===== src/rtl/lfsr_sat_cnt.sv =====
// Saturating up-counter with synchronous clear; clear plus increment in the
// same cycle loads 1.
module lfsr_sat_cnt #(
    parameter int W = 16
) (
    input  logic         clk,
    input  logic         rst,
    input  logic         clr,
    input  logic         inc,
    output logic [W-1:0] cnt
);

    always_ff @(posedge clk or negedge rst) begin
        if (!rst) begin
            cnt <= '0;
        end else if (clr) begin
            cnt <= inc ? W'(1) : '0;
        end else if (inc && (cnt != '1)) begin
            cnt <= cnt + W'(1);
        end
    end

endmodule


===== config.mk =====
export PLATFORM = asap7
export DESIGN_NAME = lfsr_sat_cnt
export DESIGN_NICKNAME = d
export VERILOG_FILES = /design/src/rtl/lfsr_sat_cnt.sv
export SDC_FILE = /design/constraint.sdc
export NUM_CORES = 1
export LEC_CHECK = 0
export ABC_AREA = 1
export BUFFER_PORTS_ARGS = -buffer_cell BUFx2_ASAP7_75t_R
export CAP_MARGIN = 30
export CORE_MARGIN = 1
export CORE_UTILIZATION = 45
export CORNER = BC
export CTS_BUF_LIST = BUFx4_ASAP7_75t_R BUFx8_ASAP7_75t_R
export CTS_CLUSTER_SIZE = 25
export DETAILED_ROUTE_END_ITERATION = 10
export HOLD_SLACK_MARGIN = 10.0
export PLACE_DENSITY = 0.77
export SLEW_MARGIN = 10
export SYNTH_ARGS = -nofsm -noshare
export SYNTH_HDL_FRONTEND = slang
export SYNTH_SLANG_ARGS = --single-unit

===== constraint.sdc =====
# times in ps, capacitances in fF
create_clock -name clk -period 285 [get_ports clk]
set_clock_uncertainty 10 [all_clocks]
set_input_delay 28.5 -clock clk [delete_from_list [all_inputs] [get_ports clk]]
set_output_delay 28.5 -clock clk [all_outputs]
set_load 10 [all_outputs]

Word level (Yosys, flattened, before mapping)
Index checks and enable logic that the tools add are counted.
- output and inout port bits: 16
- input port bits: 4
- word-level logic and storage cells: 8
- register bits: 16
- $add $sub $neg: 1
- reductions and logical operators: 2
- equal/unequal tests: 1
- multiplexer cells: 3
- operator list (cell ; number):
    $mux W16 ; 2
    $add A16 B1 Y16 const B ; 1
    $ne A16 B16 Y1 const B ; 1
    $reduce_bool A2 Y1 ; 1
    $logic_and A1 B1 Y1 ; 1
    $mux W1 ; 1

Logic depth before layout (Yosys ltp)
- depth after elaboration: 4
- depth in mapped cells: 10
- gate-level depth less buffers: 8

Least setup slack after synthesis
OpenSTA, ideal clock, no wires.
- path type: register -> register
- from: reg cnt[2]
- to: reg cnt[10]
- data required time: 260.1 ps
- cell stages (with the launch flop): 9
- period minus slack after synthesis: 215.3 ps
- library setup time: 14.9 ps
- arrival: 190.4 ps
- path buffers: 0
- slack: 69.7 ps
- path through: DFFASRHQNx1 -> INVx1 -> NAND2x1 -> NOR2x1 -> NAND2x1 -> NAND2x1 -> NOR2x1 -> NAND2x2 -> NAND2x2
- longest elaborated chain between the ends: 3
- elaborated cells between the ends (all ways): 6
- those cells by class: add/sub: 1; eq/ne: 1; mux: 2; reduce/logical: 2
- RTL lines (item ; RTL line ; RTL):
    start: declaration ; 10 ; output logic [W-1:0] cnt
    start signal: assignment ; 17 ; cnt <= inc ? W'(1) : '0;
    start signal: assignment ; 19 ; cnt <= cnt + W'(1);
    $add A16 B1 Y16 / $ne A16 B16 Y1 (equally long branches) ; 19, 18 ;
    $mux W16 / $logic_and A1 B1 Y1 (equally long branches) ; 18 ; end else if (inc && (cnt != '1)) begin
    $mux W16 / $reduce_bool A2 Y1 (equally long branches) ; n/a ;
Several ways; a longest one is shown, not always the timed one. The select of a mux whose other input is x is not followed.
A chain may end at the register's enable or synchronous reset.

Worst setup path after layout
- from: reg cnt[0]
- to: reg cnt[14]
The elaborated chain is that of the path after synthesis.

==> impl_metrics.env <==
export IMPL_overflow=0
export IMPL_power_mw=0.1527
export IMPL_cts_hold_buf=5
export IMPL_yosysMostFrequentCell="NAND2x1"
export IMPL_syn_mean_instance_area_um2=0.1286
export IMPL_setup_ws_ps=34.10
export IMPL_synth_cell_types=24
export IMPL_worst_hold_path_endpoint="cnt[2]"
export IMPL_regToRegSetupSlack_ps=34
export IMPL_largest_reg_flops=16
export IMPL_dr_pass1_iters=2
export IMPL_synth_top_flop_cell="DFFASRHQNx1"
export IMPL_ctsResizeCount=0
export IMPL_vdd_drop_max_mv=1.394
export IMPL_antenna_cells=0
export IMPL_start_util_pct=45.87
export IMPL_dp_slack_ps=40.95
export IMPL_clk_latency_ps=37
export IMPL_ctsHtreeMaxLevel=1
export IMPL_drive_gt1_share_pct=30.16
export IMPL_relSlewSlack_pct=80.78
export IMPL_finalWirelength_um=308
export IMPL_clock_root_buffer="BUFx4"
export IMPL_cp_required_ps=308
export IMPL_period_share_pct=88.04
export IMPL_crit_path_end_kind="flip-flop"
export IMPL_dp_final_hpwl_um=249.8
export IMPL_synthTopCellsByCount="25 x NAND2x1, 21 x INVx1, 18 x NOR2x1, 17 x OAI21x1, 16 x DFFASRHQNx1"
export IMPL_leakage_nw=11.87
export IMPL_whs_ps=12.52
export IMPL_synth_top_area_share_pct=31.23
export IMPL_clockBufferDepth=2
export IMPL_drc=0
export IMPL_wire_per_inst_um=1.300
export IMPL_cp_max_fo=19
export IMPL_core_um2=42.34
export IMPL_largest_register="cnt"
export IMPL_num_vias=1277
export IMPL_drt_initial_drc_count=21
export IMPL_start_kind="flip-flop"
export IMPL_fmax_mhz=3986
export IMPL_finalSetupViolCount=0
export IMPL_die_w_um=8.569
export IMPL_cts_tree="done"
export IMPL_yosys_warnings=1
export IMPL_rsz0062_at_grt="no"
export IMPL_num_rows=24
export IMPL_io_pins=20
export IMPL_port_buffers=19
export IMPL_period_needed_ps=250.9
export IMPL_gp_congestion=0.4888
export IMPL_grt_pass1_vias=1254
export IMPL_grt_start_max_net_pins=20
export IMPL_die_h_um=8.569
export IMPL_crit_arrival_ps=274
export IMPL_tns_ps=0
export IMPL_worstMarginPinSlew_ps=61.51
export IMPL_postCtsSetupBuffers=0
export IMPL_whs_path_depth=3
export IMPL_hold_viol=0
export IMPL_reg2reg_depth=8
export IMPL_powerDensity_mw_per_mm2=6651
export IMPL_slew_viol_final=0
export IMPL_min_from="clr"
export IMPL_synthesis_area_um2=19.42
export IMPL_ys_seq_area_share_pct=31.23
export IMPL_nets=195
export IMPL_nFillCells=249
export IMPL_synthArstFlopShare_pct=100.0
export IMPL_top_regs="cnt (16)"
export IMPL_synthesis_instances=151
export IMPL_reg2reg_to="cnt[14]"
export IMPL_crit_type="reg -> reg"
export IMPL_vias_per_cell=5.388
export IMPL_grt_pass1_wl_um=534
export IMPL_hold_class="in -> reg"
export IMPL_grtUsageTotal_pct=5.515
export IMPL_worstReg2RegStart="cnt[0]"
export IMPL_ant_nets=0
export IMPL_postSynthRegisterBits=16
export IMPL_status="finished, final reports clean"
export IMPL_maxCapViolCount=0
export IMPL_clk_pin_slew_ps=14
export IMPL_area_growth_syn_to_layout_pct=18.24
export IMPL_clock_sinks=16
export IMPL_synth_area_top_cells="DFFASRHQNx1 31%, NAND2x1 11%, OAI21x1 10%, NAND2x2 9.8%, NOR2x1 8.1%"
export IMPL_cts_made_buffers=3
export IMPL_die_area_um2=73.43
export IMPL_yosys_area_top_type="DFFASRHQNx1"
[layout make-up]
| class | count | area [um2] | share of cell area, % |
|---|---|---|---|
| clock buffer | 3 | 0.3062 | 1.333 |
| inverter | 23 | 1.166 | 5.079 |
| multi-input combinational | 106 | 11.43 | 49.78 |
| sequential | 16 | 6.065 | 26.41 |
| tap | 48 | 1.400 | 6.095 |
| tie | 16 | 0.6998 | 3.048 |
| timing repair buffer | 25 | 1.895 | 8.254 |
[metal layers]
layer	GRT usage, %	routed length, um	vias up
M1	-	-	523
M2	12.24	137	699
M3	11.14	149	41
M4	1.262	12	14
M5	2.069	9	0
M6	0	0	0
M7	0	0	-
[stage by stage]
stage | std cells | cell area, um2 | utilization [%]
after floorplan | 166 | 20.08 | -
after global placement | 229 | 22.29 | 52.65
after detailed placement | 229 | 22.29 | 52.65
after CTS | 237 | 22.96 | 54.24
after global routing | 237 | 22.96 | 54.24
final | 237 | 22.96 | 54.24
[where the power goes]
group | internal (mW) | total, mW | switching (mW)
clock network | 0.0253 | 0.0513 | 0.0260
registers | 0.0534 | 0.0591 | 0.00568
logic | 0.0120 | 0.0423 | 0.0303
[worst max-delay path by stage]
stage / startpoint / to / slack [ps] / cells after the start
3_5_place_dp: cnt[0] / cnt[14] / 41 / 8
4_1_cts: cnt[0] / cnt[14] / 40 / 8
3_3_place_gp: cnt[0] / cnt[14] / 46 / 8
5_1_grt: cnt[0] / cnt[14] / 28 / 8
2_1_floorplan: cnt[2] / cnt[10] / 70 / 8
6_report: cnt[0] / cnt[14] / 34 / 8
[critical path: stages (launching register included)]
cell and delay, ps:
DFFASRHQNx1 61, NOR2x2 20, NAND2x2 20, NOR2x2 24, NAND2x2 16, AOI21x1 24
BUFx6f 32, NAND2x1 18, OAI21x1 10
[cells by family after synthesis]
family	count (synthesis)	share of synthesized area, %
and+or+nand+nor	72	38.36
DFF	16	31.23
xor gates and xnor gates	2	1.652
other	1	0.2252
buffers and inverters	28	9.685
AOI/OAI and AO/OA	32	18.84
[cells in the final DEF (no fill, tap or decap), types with 3 or more instances in the layout]
cell	netlist	routed
AND2x2	4	4
AND3x1	3	3
AOI21x1	12	12
BUFx2	1	24
BUFx4	0	3
DFFASRHQNx1	16	16
INVx1	21	21
NAND2x1	25	25
NAND2x2	13	13
NOR2x1	18	18
NOR2x2	4	4
OAI21x1	17	17
TIEHIx1	1	16
Note: power is estimated with default switching activity, not from simulation.
